<file path="config.mk">
export PLATFORM = asap7
export DESIGN_NAME = cpu_seq_ctrl
export DESIGN_NICKNAME = d
export VERILOG_FILES = /design/src/rtl/cpu_seq_ctrl.sv
export SDC_FILE = /design/constraint.sdc
export NUM_CORES = 1
export LEC_CHECK = 0
export CAP_MARGIN = 25
export CORE_MARGIN = 3
export CORE_UTILIZATION = 65
export CORNER = TC
export CTS_CLUSTER_DIAMETER = 25
export DETAILED_ROUTE_END_ITERATION = 12
export DONT_BUFFER_PORTS = 1
export PLACE_DENSITY = 0.91
export RECOVER_POWER = 25
export SYNTH_ARGS = -nofsm -noshare
export SYNTH_HDL_FRONTEND = slang
export SYNTH_SLANG_ARGS = --single-unit
export TNS_END_PERCENT = 10
</file>
<file path="constraint.sdc">
# times in ps, capacitances in fF
create_clock -name clk -period 480 [get_ports clk]
set_clock_uncertainty 15 [all_clocks]
set_input_delay 0 -clock clk [delete_from_list [all_inputs] [get_ports clk]]
set_output_delay 0 -clock clk [all_outputs]
set_load 3 [all_outputs]
</file>
<file path="src/rtl/cpu_seq_ctrl.sv">
// Multi-cycle fetch/decode/execute/writeback sequencer for the 4-bit mini processor.
// Drives register-bank selects and ALU opcode; adds start/halt, fetch timeout and a retired counter.
module cpu_seq_ctrl #(
  parameter int         ADDR_W     = 3,
  parameter logic [7:0] HALT_INSTR = 8'hFF,
  parameter int         MAX_WAIT   = 15
) (
  input  logic              clk,
  input  logic              reset,
  input  logic              start,
  output logic              imem_req,
  output logic [ADDR_W-1:0] imem_addr,
  input  logic              imem_ack,
  input  logic [7:0]        imem_rdata,
  output logic [1:0]        alu_op,
  output logic [1:0]        rd,
  output logic [1:0]        rs1,
  output logic [1:0]        rs2,
  output logic              rf_we,
  output logic [ADDR_W-1:0] pc,
  output logic              busy,
  output logic              halted,
  output logic              err_timeout,
  output logic [7:0]        retired,
  output logic [2:0]        dbg_state
);

  typedef enum logic [2:0] {
    S_IDLE      = 3'd0,
    S_FETCH     = 3'd1,
    S_DECODE    = 3'd2,
    S_EXECUTE   = 3'd3,
    S_WRITEBACK = 3'd4,
    S_HALT      = 3'd5,
    S_ERROR     = 3'd6
  } state_t;

  localparam logic [7:0] WAIT_LAST = 8'(MAX_WAIT - 1);

  state_t              state_q, state_d;
  logic [ADDR_W-1:0]   pc_q, pc_d;
  logic [7:0]          retired_q, retired_d;
  logic [7:0]          wait_q, wait_d;
  logic [7:0]          ir_q, ir_d;

  always_ff @(posedge clk or negedge reset) begin
    if (!reset) begin
      state_q   <= S_IDLE;
      pc_q      <= '0;
      retired_q <= '0;
      wait_q    <= '0;
      ir_q      <= '0;
    end else begin
      state_q   <= state_d;
      pc_q      <= pc_d;
      retired_q <= retired_d;
      wait_q    <= wait_d;
      ir_q      <= ir_d;
    end
  end

  always_comb begin
    state_d   = state_q;
    pc_d      = pc_q;
    retired_d = retired_q;
    wait_d    = wait_q;
    ir_d      = ir_q;
    case (state_q)
      S_IDLE, S_HALT, S_ERROR: begin
        if (start) begin
          pc_d      = '0;
          retired_d = '0;
          wait_d    = '0;
          state_d   = S_FETCH;
        end
      end
      // Fetch handshake: imem_req stays high with imem_addr stable until a cycle
      // in which imem_ack=1; that cycle transfers imem_rdata. imem_ack is ignored
      // whenever imem_req=0.
      S_FETCH: begin
        if (imem_ack) begin
          ir_d    = imem_rdata;
          wait_d  = '0;
          state_d = S_DECODE;
        end else begin
          wait_d = 8'(wait_q + 8'd1);
          if (wait_q == WAIT_LAST) state_d = S_ERROR;
        end
      end
      S_DECODE: state_d = (ir_q == HALT_INSTR) ? S_HALT : S_EXECUTE;
      S_EXECUTE: state_d = S_WRITEBACK;
      S_WRITEBACK: begin
        pc_d = pc_q + ADDR_W'(1);
        if (retired_q != 8'hFF) retired_d = 8'(retired_q + 8'd1);
        state_d = S_FETCH;
      end
      default: state_d = S_IDLE;
    endcase
  end

  // Outputs decode straight from state so rf_we falls the instant reset asserts.
  assign imem_req    = (state_q == S_FETCH);
  assign imem_addr   = pc_q;
  assign rf_we       = (state_q == S_WRITEBACK);
  assign busy        = (state_q == S_FETCH) || (state_q == S_DECODE) ||
                       (state_q == S_EXECUTE) || (state_q == S_WRITEBACK);
  assign halted      = (state_q == S_HALT);
  assign err_timeout = (state_q == S_ERROR);
  assign alu_op      = ir_q[7:6];
  assign rd          = ir_q[5:4];
  assign rs1         = ir_q[3:2];
  assign rs2         = ir_q[1:0];
  assign pc          = pc_q;
  assign retired     = retired_q;
  assign dbg_state   = state_q;

endmodule

</file>
# Word-level counts from Yosys, hierarchy flattened
# Cells that the tools add are included.
dict set report op_classes {
  eq_ne 12
  add_sub_neg 3
  muxes 12
  reduce_logical 12
}
# operator count
set ops {}
lappend ops {{$pmux W8 S2} 2}
lappend ops {{$mux W8} 3}
lappend ops {{$add A8 B1 Y8 const B} 2}
lappend ops {{$mux W3} 5}
lappend ops {{$pmux W3 S5} 1}
lappend ops {{$eq A3 B3 Y1 const B} 3}
lappend ops {{$eq A8 B4 Y1 const B} 1}
lappend ops {{$eq A8 B8 Y1 const B} 1}
lappend ops {{$ne A8 B8 Y1 const B} 1}
lappend ops {{$reduce_and A2 Y1} 4}
lappend ops {{$eq A3 B2 Y1 const B} 2}
lappend ops {{$pmux W3 S2} 1}
lappend ops {{$reduce_bool A2 Y1} 2}
lappend ops {{$add A3 B1 Y3 const B} 1}
lappend ops {{$eq A3 B1 Y1 const B} 1}
lappend ops {{$logic_not A3 Y1} 1}
lappend ops {{$logic_or A1 B1 Y1} 3}
lappend ops {{$ne A3 B1 Y1 const B} 1}
lappend ops {{$reduce_and A3 Y1} 1}
lappend ops {{$reduce_or A3 Y1} 1}
lappend ops {{$ne A2 B1 Y1 const B} 1}
lappend ops {{$ne A2 B2 Y1 const B} 1}
dict set report word_totals {
  input_bits 12
  out_inout_bits 30
  elab_cells 44
  ff_bits 30
}

# Longest topological paths before layout
# Gate-level depths: netlist (run 1).
dict set report logic_depth {
  depth_word 4
  ltp_mapped 7
  depth_no_buf 6
}

# Worst setup path after synthesis (run 1)
# No wires, ideal clock.
dict set report synth_timing {
  path_type {register to register}
  start {register retired_q[3], in the netlist retired[3]}
  end {register retired_q[1], in the netlist retired[1]}
  setup_time_ps 18.8
  stages_incl_launch_ff 6
  setup_slack_ps 211.5
  synth_period_minus_slack_ps 268.5
  path_buffers 0
  arrival_time_ps 234.7
  required_time_ps 446.2
  cell_sequence {DFFASRHQNx1 > OR4x1 > OR4x1 > AOI22x1 > OR2x2 > AO21x2}
}
dict set report synth_between {
  elab_chain_cells 3
}
# item line
set synth_rtl {}
lappend synth_rtl {{from (decl)} 42} ;# logic [7:0] retired_q, retired_d;
lappend synth_rtl {{from (signal assigned)} 56} ;# retired_q <= retired_d;
lappend synth_rtl {{$ne A8 B8 Y1} 94} ;# if (retired_q != 8'hFF) retired_d = 8'(retired_q + 8'd1);
lappend synth_rtl {{$ne A2 B1 Y1 (no line)} n/a}
lappend synth_rtl {{$reduce_and A3 Y1 (no line)} n/a}
# Every way passes these cells.
# A chain may end at the register's enable or synchronous reset.

# Worst setup path after layout (run 1)
dict set report layout_timing {
  start {register state_q[0], in the netlist dbg_state[0]}
  end {register wait_q[2]}
}
dict set report layout_between {
  elab_cells_between_ends 9
  cone_classes {eq/ne: 4; mux: 1; reduce/logical: 4}
}
# item line
set layout_lines {}
lappend layout_lines {{from (decl)} 40} ;# state_t state_q, state_d;
lappend layout_lines {{from (signal assigned)} 54} ;# state_q <= state_d;
lappend layout_lines {{$eq A3 B1 Y1 (*)} n/a}
lappend layout_lines {{net imem_req} 11} ;# output logic imem_req,
lappend layout_lines {{$reduce_bool A2 Y1 (no line)} n/a}
lappend layout_lines {{$reduce_and A2 Y1 (no line)} n/a}
lappend layout_lines {{to (signal assigned)} 57} ;# wait_q <= wait_d;
lappend layout_lines {{to (decl)} 43} ;# logic [7:0] wait_q, wait_d;
# The timed path passes the listed nets; every way through them passes the cells marked *.

==> results of run 1 <==
## synth_stat cells
| cell type | count |
|---|---|
| AO21x1 | 22 |
| OR2x4 | 1 |
| DFFASRHQNx1 | 30 |
| OA211x2 | 1 |
| AO221x2 | 1 |
| OA21x2 | 6 |
| BUFx3 | 4 |
| OR2x2 | 6 |
| BUFx6f | 2 |
| AO221x1 | 1 |
| XNOR2x2 | 3 |
| TIEHIx1 | 1 |
| AOI22x1 | 2 |
| OR3x1 | 4 |
| OR5x1 | 3 |
| NAND2x1 | 7 |
| AND3x1 | 21 |
| INVx2 | 3 |
| AO32x1 | 1 |
| OAI22x1 | 2 |
| AOI21x1 | 4 |
| OAI21x1 | 8 |
| INVx1 | 27 |
| NOR2x1 | 8 |
| AND2x4 | 1 |
| AO21x2 | 2 |
| OR4x1 | 4 |
| BUFx2 | 6 |
| AND4x1 | 2 |
| AO22x2 | 1 |
| NAND2x2 | 2 |
| INVx5 | 1 |
## final timing paths
path	start	end	slack [ps]	cells after the start
max in group asynchronous	reset	ir_q[1]$_DFFE_PN0P_	402	5
min in group asynchronous	reset	imem_addr[1]$_DFFE_PN0P_	12	5
worst min-delay path	imem_ack	wait_q[0]$_DFFE_PN0P_	4	4
worst max-delay path	dbg_state[0]$_DFFE_PN0P_	wait_q[2]$_DFFE_PN0P_	121	5
worst min register to register	wait_q[3]$_DFFE_PN0P_	wait_q[3]$_DFFE_PN0P_	51	1
worst max register to register	dbg_state[0]$_DFFE_PN0P_	wait_q[2]$_DFFE_PN0P_	121	5
## routing by layer
metal / routed length, µm / global-route usage [%] / up-vias
M1: - / - / 728
M3: 306 / 10.1 / 205
M4: 106 / 3.00 / 35
M6: 0 / 0 / 0
M2: 176 / 9.61 / 1071
M5: 37 / 2.11 / 0
M7: 0 / 0 / -
## worst register-to-register path, delay by kind of cell, from the launching register on
kind                   cells  stage delay (ps)
AOI/OAI and AO/OA          3              124
buffers and inverters      1               39
DFF                        1               99
and+or+nand+nor            1               76
## state kept, by name (all words and copies together) (netlist names)
| signal | count |
|---|---|
| imem_addr | 3 |
| wait_q | 8 |
| dbg_state | 3 |
| retired | 8 |
| ir_q | 8 |
## cells by family (layout without fill, tap and decap cells)
family | Yosys count | after routing | synth area share (%)
AOI/OAI and AO/OA | 51 | 51 | 21.3
buffers and inverters | 43 | 81 | 9.99
other | 1 | 30 | 0.172
DFF | 30 | 30 | 44.8
and+or+nand+nor | 59 | 59 | 21.8
xor gates and xnor gates | 3 | 3 | 1.90
## power breakdown
group / switching (mW) / leakage, nW / internal, mW
sequential: 0.0272 / 4.60 / 0.0834
clock: 0.0258 / 0.955 / 0.0279
combinational: 0.109 / 15.7 / 0.0719
## metrics by stage
stage | area [µm²] | utilization, %
after floorplan | 26.7 | -
after global placement | 26.9 | 72.8
after detailed placement | 26.9 | 72.8
after CTS | 30.7 | 83.2
after global routing | 30.8 | 83.4
final | 30.8 | 83.4
## layout by cell type, fill, tap and decap left out
| cell type | instances |
|---|---|
| AND2x4 | 1 |
| AND3x1 | 21 |
| AND4x1 | 2 |
| AO21x1 | 22 |
| AO21x2 | 2 |
| AO221x1 | 1 |
| AO221x2 | 1 |
| AO22x2 | 1 |
| AO32x1 | 1 |
| AOI21x1 | 4 |
| AOI22x1 | 2 |
| BUFx10 | 2 |
| BUFx2 | 48 |
| DFFASRHQNx1 | 30 |
| INVx1 | 27 |
| INVx2 | 3 |
| INVx5 | 1 |
| NAND2x1 | 7 |
| NAND2x2 | 2 |
| NOR2x1 | 8 |
| OA211x2 | 1 |
| OA21x2 | 6 |
| OAI21x1 | 8 |
| OAI22x1 | 2 |
| OR2x2 | 6 |
| OR2x4 | 1 |
| OR3x1 | 4 |
| OR4x1 | 4 |
| OR5x1 | 3 |
| TIEHIx1 | 30 |
| XNOR2x2 | 3 |
## area by class of cell
type	instances	area share (%)
clock buffers	7	2.51
inverters	31	4.74
multi-input cells	113	37.2
flip-flops and latches	30	37.0
well taps	44	4.17
tie cells	30	4.27
repair buffers	43	10.2
## what timing repair did
action	in CTS	in global routing
hold buffers	42	1
setup buffers	0	0
setup endpoints to repair	0	0
hold endpoints to repair	56	5
==> metrics.txt, run 1 <==
outcome=complete, no violations; Core Area=36.9 µm²; clock-pin slew on the worst setup and hold paths=28 ps; DP HPWL=404 µm; Crit path required time=509 ps; Vias=2039; DRC=0; Ports=42; Seq/Total Area, Yosys=44.8%; drt first-iter violations=89; First-pass DRT Iterations=3; CP delay by family, top=compound AO/OA/AOI/OAI gates; CTS root buffer=BUFx2; crit path time final=359 ps; Worst Setup Start Kind=flop; vias in the first global route=around 1900; largest net degree at the start of global routing=31; GRT overflow=0; Max transition margin=58.7%; CP Max Fanout=12; CTS Sinks=30; nets=between 200 and 300; maximum vdd drop=4.57 mV; RSZ-0062 raised after global routing=false; Slew Viols, Final=0; Cells after Synth=187; Die ar.=about 150 µm²; Yosys cell types=32; crit-path cells=INVx2 > AND3x1 > AO21x1 > OA21x2 > OAI22x1; setup ws final=121 ps; critical path class=flop to flop; die width=12.2 µm; worst skew pair latency=52 ps; Synth top area share=44.8%; # rows=22; Max Root-Sink Buffers=2; number of port buffers=0; Avg Cell Area, Syn=0.136 µm²; cell taking the most area after synthesis=DFFASRHQNx1; endpoints failing hold=0; WL final=between 600 and 700 µm; Placed Cells=248; worst slew pin tran=132 ps; slowest stage delay, CP=99 ps; Post-Syn Area=25.4 µm²; Synth-to-Final Area Change=21.2%; register bit total from synthesis=30; Detail Route Antenna Nets=0; Buf+Inv Stages, Crit Path=1; H-tree levels=2; DR WL/cell=2.10 µm; static leakage=about 21 nW; RePlAce Congestion=0.525; HP Class=input port to flop; total CTS buffers=5; YS warnings=1; setup TNS=0 ps; Max Fclk=2780 MHz; Non-Filler Instances=298; Final Power=about 0.35 mW; P per Cell Area=11200 mW/mm²; Total GRT Usage=under 10%; Fill cells=around 140; hold_ws=4.11 ps; post-DR vias/cell=6.84; Critical-path top delay cell=DFFASRHQNx1; Resize count post-CTS=0; layout cell share with drive strength beyond 1=30.7%; Inserted Diodes=0; TritonCTS clock tree=done; crit end category=flop; final worst-path cycle share=approximately three quarters; Worst Path Arrival=between 300 and 400 ps; Max-cap violations=0; synth top area cells=DFFASRHQNx1 45%, AO21x1 7.6%, AND3x1 7.2%; area of the multi-input gates=around 11 µm²; DP Worst Slack=134 ps; Die Y-Extent=12.2 µm; Reg area=between 10 and 15 µm²; first-pass GRT wire length=~980 µm; Initial Utilization=68.8%; Setup-failing EPs final=0
No activity file was read; power rests on OpenSTA's default activity.
==> run 2: changes to the inputs <==
--- a/config.mk
+++ b/config.mk
@@ -7,12 +7,12 @@
 export LEC_CHECK = 0
 export CAP_MARGIN = 25
 export CORE_MARGIN = 3
-export CORE_UTILIZATION = 65
+export CORE_UTILIZATION = 62
 export CORNER = TC
 export CTS_CLUSTER_DIAMETER = 25
 export DETAILED_ROUTE_END_ITERATION = 12
 export DONT_BUFFER_PORTS = 1
-export PLACE_DENSITY = 0.91
+export PLACE_DENSITY = 0.87
 export RECOVER_POWER = 25
 export SYNTH_ARGS = -nofsm -noshare
 export SYNTH_HDL_FRONTEND = slang
==> constraint.sdc (replaced) <==
# times in ps, capacitances in fF
create_clock -name clk -period 375 [get_ports clk]
set_clock_uncertainty 15 [all_clocks]
set_input_delay 0 -clock clk [delete_from_list [all_inputs] [get_ports clk]]
set_output_delay 0 -clock clk [all_outputs]
set_load 3 [all_outputs]
==> metrics.txt, run 2 (synthesis results as in run 1) <==
outcome=complete, no violations (unchanged); number of port buffers=0 (unchanged); Crit path required time=391 ps (was 509 ps); RePlAce Congestion=0.515 (was 0.525); crit path time final=324 ps (was 359 ps); Slew Viols, Final=0 (unchanged); critical path class=flop to flop (unchanged); P per Cell Area=13900 mW/mm² (was 11200 mW/mm²); Vias=1991 (was 2039); final worst-path cycle share=86.4% (was 74.9%); Final Power=0.424 mW (was 0.346 mW); First-pass DRT Iterations=2 (was 3); Worst Path Arrival=340 ps (was 388 ps); leading cell type in the layout, fill and taps excluded=BUFx2 (unchanged); Die Y-Extent=12.4 µm (was 12.2 µm); Ports=42 (unchanged); endpoints failing hold=0 (unchanged); vias in the first global route=1847 (was 1912); layout cell share with drive strength beyond 1=30.2% (was 30.7%); Max Fclk=3090 MHz (was 2780 MHz); DR WL/cell=2.01 µm (was 2.10 µm); Setup-failing EPs final=0 (unchanged); setup TNS=0 ps (unchanged); Inserted Diodes=0 (unchanged); drt first-iter violations=96 (was 89); DP HPWL=428 µm (was 404 µm); GRT overflow=0 (unchanged); die width=12.4 µm (was 12.2 µm); first-pass GRT wire length=922 µm (was 976 µm); Initial Utilization=67.1% (was 68.8%); Worst Setup Start Kind=flop (unchanged); crit end category=flop (unchanged); WL final=595 µm (was 627 µm); Max-cap violations=0 (unchanged); Max transition margin=60.7% (was 58.7%); largest net degree at the start of global routing=31 (unchanged); CTS root buffer=BUFx2 (unchanged); DRC=0 (unchanged); HP Class=input port to async pin (was input port to flop); maximum vdd drop=5.50 mV (was 4.57 mV); CTS Sinks=30 (unchanged); worst skew pair latency=48 ps (was 52 ps); worst slew pin tran=126 ps (was 132 ps); Resize count post-CTS=0 (unchanged); Die ar.=154 µm² (was 150 µm²); total CTS buffers=5 (unchanged); DP Worst Slack=54.9 ps (was 134 ps); nets=265 (was 266); static leakage=21.0 nW (was 21.3 nW); most frequent cells in the layout=45 x BUFx2, 30 x DFFASRHQNx1, 30 x TIEHIx1 (was 48 x BUFx2, 30 x DFFASRHQNx1, 30 x TIEHIx1); clock-pin slew on the worst setup and hold paths=27 ps (was 28 ps); setup ws final=51.0 ps (was 121 ps); Total GRT Usage=4.71% (was 5.07%); Synth-to-Final Area Change=20.1% (was 21.2%); TritonCTS clock tree=done (unchanged); CP Max Fanout=11 (was 12); Core Area=37.8 µm² (was 36.9 µm²); RSZ-0062 raised after global routing=false (unchanged); post-DR vias/cell=6.73 (was 6.84); H-tree levels=2 (unchanged); # rows=22 (unchanged); Max Root-Sink Buffers=2 (unchanged); Hold-fix buffers, CTS=40 (was 42); number of setup buffers added after CTS=0 (unchanged); Detail Route Antenna Nets=0 (unchanged)
run 2: layer usage:
metal / routed length [µm] / track usage, %
M4: 104 / 3.32
M7: 0 / 0
M2: 172 / 8.69
M6: 0 / 0
M5: 35 / 1.78
M3: 283 / 9.33
run 2: worst paths after layout:
| kind | start | end | slack (ps) | cells past startpoint |
|---|---|---|---|---|
| hold reg to reg | wait_q[3]$_DFFE_PN0P_ | wait_q[3]$_DFFE_PN0P_ | 51 | 1 |
| hold / removal | reset | dbg_state[0]$_DFFE_PN0P_ | 4 | 4 |
| setup reg to reg | dbg_state[1]$_DFFE_PN0P_ | wait_q[7]$_DFFE_PN0P_ | 51 | 5 |
| min in group clk | start | imem_addr[1]$_DFFE_PN0P_ | 4 | 6 |
| setup / recovery | dbg_state[1]$_DFFE_PN0P_ | wait_q[7]$_DFFE_PN0P_ | 51 | 5 |
| max in group asynchronous | reset | retired[4]$_DFFE_PN0P_ | 313 | 4 |
run 2: cell type report:
class                      count  area [µm²]
clock buffer                   6       0.539
inverter                      31        1.46
multi-input combinational    113        11.4
timing repair buffer          42        3.09
fill                         167        7.36
tie                           30        1.31
sequential                    30        11.4
tap                           44        1.28
run 2: report_power, final:
group          switching [mW]  internal, mW
Clock                  0.0290        0.0225
Sequential             0.0304         0.107
Combinational           0.142        0.0937
Total                   0.201         0.223
run 2: critical path, stage by stage, from the launching register on:
cell and delay, ps:
DFFASRHQNx1 101, INVx2 35, OR4x1 85, AO21x1 38, AOI21x1 12, AO21x1 19
run 2: per-stage QoR:
stage | std cells | hold WS [ps] | utilization [%] | instance area, µm²
after floorplan | 216 | -36.2 | - | 26.7
after global placement | 250 | -35.2 | 71.4 | 27.0
after detailed placement | 250 | -35.2 | 71.4 | 27.0
after CTS | 296 | 3.23 | 80.5 | 30.5
after global routing | 296 | 2.16 | 80.5 | 30.5
final | 296 | 3.55 | 80.5 | 30.5
==> run 3: changes to the inputs <==
--- a/config.mk
+++ b/config.mk
@@ -5,15 +5,17 @@
 export SDC_FILE = /design/constraint.sdc
 export NUM_CORES = 1
 export LEC_CHECK = 0
+export ABC_AREA = 1
 export CAP_MARGIN = 25
 export CORE_MARGIN = 3
-export CORE_UTILIZATION = 62
+export CORE_UTILIZATION = 63
 export CORNER = TC
 export CTS_CLUSTER_DIAMETER = 25
 export DETAILED_ROUTE_END_ITERATION = 12
 export DONT_BUFFER_PORTS = 1
-export PLACE_DENSITY = 0.87
+export PLACE_DENSITY = 0.88
 export RECOVER_POWER = 25
+export SKIP_CTS_REPAIR_TIMING = 1
 export SYNTH_ARGS = -nofsm -noshare
 export SYNTH_HDL_FRONTEND = slang
 export SYNTH_SLANG_ARGS = --single-unit
==> metrics.txt, run 3 <==
endpoints failing hold=6 (was 0); most numerous cell in the Yosys netlist=INVx1 (was DFFASRHQNx1); Fill cells=194 (was 167); Vias=2036 (was 1991); HP Class=input port to async pin (unchanged); routed length on M4=97 µm (was 104 µm); Max-cap violations=0 (unchanged); crit path time final=326 ps (was 324 ps); P per Cell Area=13400 mW/mm² (was 13900 mW/mm²); TritonCTS clock tree=done (unchanged); number of port buffers=0 (unchanged); cell taking the most area after synthesis=DFFASRHQNx1 (unchanged); H-tree levels=2 (unchanged); # rows=24 (was 22); leading cell type in the layout, fill and taps excluded=BUFx2 (unchanged); DP HPWL=423 µm (was 428 µm); combinational power share=53.1% (was 55.5%); Reg area=11.4 µm² (unchanged); first-pass GRT wire length=850 µm (was 922 µm); nets=295 (was 265); final worst-path cycle share=87.0% (was 86.4%); GRT overflow=0 (unchanged); M2 usage=7.46% (was 8.69%); slowest stage delay, CP=106 ps (was 101 ps); Die ar.=163 µm² (was 154 µm²); M4 Resource Use GR=3.04% (was 3.32%); First-pass DRT Iterations=3 (was 2); Clock power frac=14.9% (was 12.2%); Avg Cell Area, Syn=0.135 µm² (was 0.136 µm²); outcome=complete, but fails checks (was complete, no violations); Crit path required time=396 ps (was 391 ps); failing checks=negative hold slack; asr flop ratio synth=100% (unchanged); Detail Route Antenna Nets=0 (unchanged); Max transition margin=60.5% (was 60.7%); crit-path cells=INVx8 > NAND3x2 > INVx2 > NAND2x1 > AO21x1 > BUFx2 (was INVx2 > OR4x1 > AO21x1 > AOI21x1 > AO21x1); Inserted Diodes=0 (unchanged); CTS Sinks=30 (unchanged); Post-Syn Area=28.8 µm² (was 25.4 µm²); RePlAce Congestion=0.521 (was 0.515); GR Util M3=7.64% (was 9.33%); synth top area cells=DFFASRHQNx1 39%, OAI21x1 9.3%, NAND2x1 6.7% (was DFFASRHQNx1 45%, AO21x1 7.6%, AND3x1 7.2%); worst skew pair latency=51 ps (was 48 ps); net switching power=0.231 mW (was 0.201 mW); Net Sw Frac=50.2% (was 47.4%); CP delay by family, top=flip-flops (unchanged); hold_ws=-0.471 ps (was 3.55 ps); Initial Utilization=66.4% (was 67.1%); DR WL/cell=1.80 µm (was 2.01 µm); crit end category=flop (unchanged); Worst Setup Start Kind=flop (unchanged); Setup-failing EPs final=0 (unchanged); Flop pwr share=31.9% (was 32.3%); Cells after Synth=213 (was 187); Max Fclk=3060 MHz (was 3090 MHz); Ports=42 (unchanged); DRC=0 (unchanged); vias in the first global route=1721 (was 1847); register bit total from synthesis=30 (unchanged); gr busiest metal=M3 (unchanged); Int Pwr=0.228 mW (was 0.223 mW); Synth top area share=39.5% (was 44.8%); clock-pin slew on the worst setup and hold paths=29 ps (was 27 ps); setup ws final=48.7 ps (was 51.0 ps); CP Max Fanout=12 (was 11); Total GRT Usage=4.03% (was 4.71%); WL final=596 µm (was 595 µm); most frequent cells in the layout=50 x BUFx2, 31 x INVx1, 30 x DFFASRHQNx1, 30 x TIEHIx1, 23 x OAI21x1 (was 45 x BUFx2, 30 x DFFASRHQNx1, 30 x TIEHIx1); Synth top cells by count=31 x INVx1, 30 x DFFASRHQNx1, 23 x OAI21x1 (was 30 x DFFASRHQNx1, 27 x INVx1, 22 x AO21x1); Max Root-Sink Buffers=2 (unchanged); Yosys cell types=29 (was 32); DP Worst Slack=68.0 ps (was 54.9 ps); worst slew pin tran=126 ps (about the same); Critical-path top delay cell=DFFASRHQNx1 (unchanged); RSZ-0062 raised after global routing=false (unchanged); layout cell share with drive strength beyond 1=29.2% (was 30.2%); post-DR vias/cell=6.13 (was 6.73); Synth-to-Final Area Change=18.8% (was 20.1%); largest net degree at the start of global routing=31 (unchanged); Seq/Total Area, Yosys=39.5% (was 44.8%); static leakage=23.8 nW (was 21.0 nW); die width=12.8 µm (was 12.4 µm); Core Area=43.4 µm² (was 37.8 µm²); Worst Path Arrival=347 ps (was 340 ps); Buf+Inv Stages, Crit Path=3 (was 1); YS warnings=1 (unchanged); setup TNS=0 ps (unchanged); M3 WL post-DR=294 µm (was 283 µm); drt first-iter violations=78 (was 96); dominant synthesized flop cell=DFFASRHQNx1 (unchanged); maximum vdd drop=3.58 mV (was 5.50 mV); Die Y-Extent=12.8 µm (was 12.4 µm); total CTS buffers=5 (unchanged); area of the multi-input gates=14.2 µm² (was 11.4 µm²); Slew Viols, Final=0 (unchanged); M2 wire length=173 µm (was 172 µm); critical path class=flop to flop (unchanged); CTS root buffer=BUFx2 (unchanged)
==> run 3: changes by cell type after synthesis, moves of 4 or more <==
| cell | delta |
|---|---|
| AND2x2 | +6 |
| AND3x1 | -8 |
| AO21x1 | -8 |
| AOI21x1 | +7 |
| INVx1 | +4 |
| NAND2x1 | +15 |
| NAND3x1 | +4 |
| NOR2x1 | +7 |
| NOR2x2 | +6 |
| OAI21x1 | +15 |
| OR2x2 | -6 |
| XOR2x2 | +4 |
==> run 3: final timing paths <==
| kind | from | end | slack (ps) | cells after the start |
|---|---|---|---|---|
| min in group clk | imem_ack | wait_q[6]$_DFFE_PN0P_ | 11 | 5 |
| worst min-delay path | reset | retired[1]$_DFFE_PN0P_ | -0.5 | 4 |
| worst max-delay path | dbg_state[0]$_DFFE_PN0P_ | ir_q[4]$_DFFE_PN0P_ | 49 | 6 |
| worst min register to register | imem_addr[2]$_DFFE_PN0P_ | imem_addr[2]$_DFFE_PN0P_ | 41 | 1 |
| worst max register to register | dbg_state[0]$_DFFE_PN0P_ | ir_q[4]$_DFFE_PN0P_ | 49 | 6 |
| max in group asynchronous | reset | wait_q[7]$_DFFE_PN0P_ | 313 | 4 |
==> run 3: power groups by stage <==
stage / logic [mW] / registers (mW) / clock network (mW)
floorplan: 0.235 / 0.132 / 0
global placement: 0.214 / 0.148 / 0
detailed placement: 0.216 / 0.149 / 0
CTS: 0.216 / 0.146 / 0.0683
global route: 0.258 / 0.149 / 0.0715
finish: 0.244 / 0.147 / 0.0685
==> run 3: through the flow <==
stage	power (mW)	util, %	instances	area (µm²)
floorplan	0.367	-	242	30.1
global placement	0.362	69.6	280	30.2
detailed placement	0.364	69.6	280	30.2
CTS	0.430	71.5	288	31.0
global route	0.478	78.9	332	34.2
finish	0.459	78.9	332	34.2
==> run 3: kinds of logic after synthesis <==
kind of cell / count (synthesis) / synth area share (%)
AOI/OAI and AO/OA: 55 / 20.7
DFF: 30 / 39.5
and+or+nand+nor: 75 / 26.5
buffers and inverters: 48 / 10.9
other: 1 / 0.152
xor gates and xnor gates: 4 / 2.23
==> run 3: area by class of cell <==
class	count	area share [%]
clock buffers	8	2.39
inverters	38	5.49
multi-input cells	134	41.6
flip-flops and latches	30	33.2
well taps	48	4.09
tie cells	30	3.83
repair buffers	44	9.37
==> run 3: metal layers <==
layer  part of all wire (%)  vias up
M2                       29     1062
M5                      5.0        0
M7                        0        -
M4                       16       26
M6                        0        0
M1                        -      782
M3                       49      166
==> run 3: tightest hold or removal path: cells and delay by family <==
family	cells	cell delay, ps
buf+inv	4	105
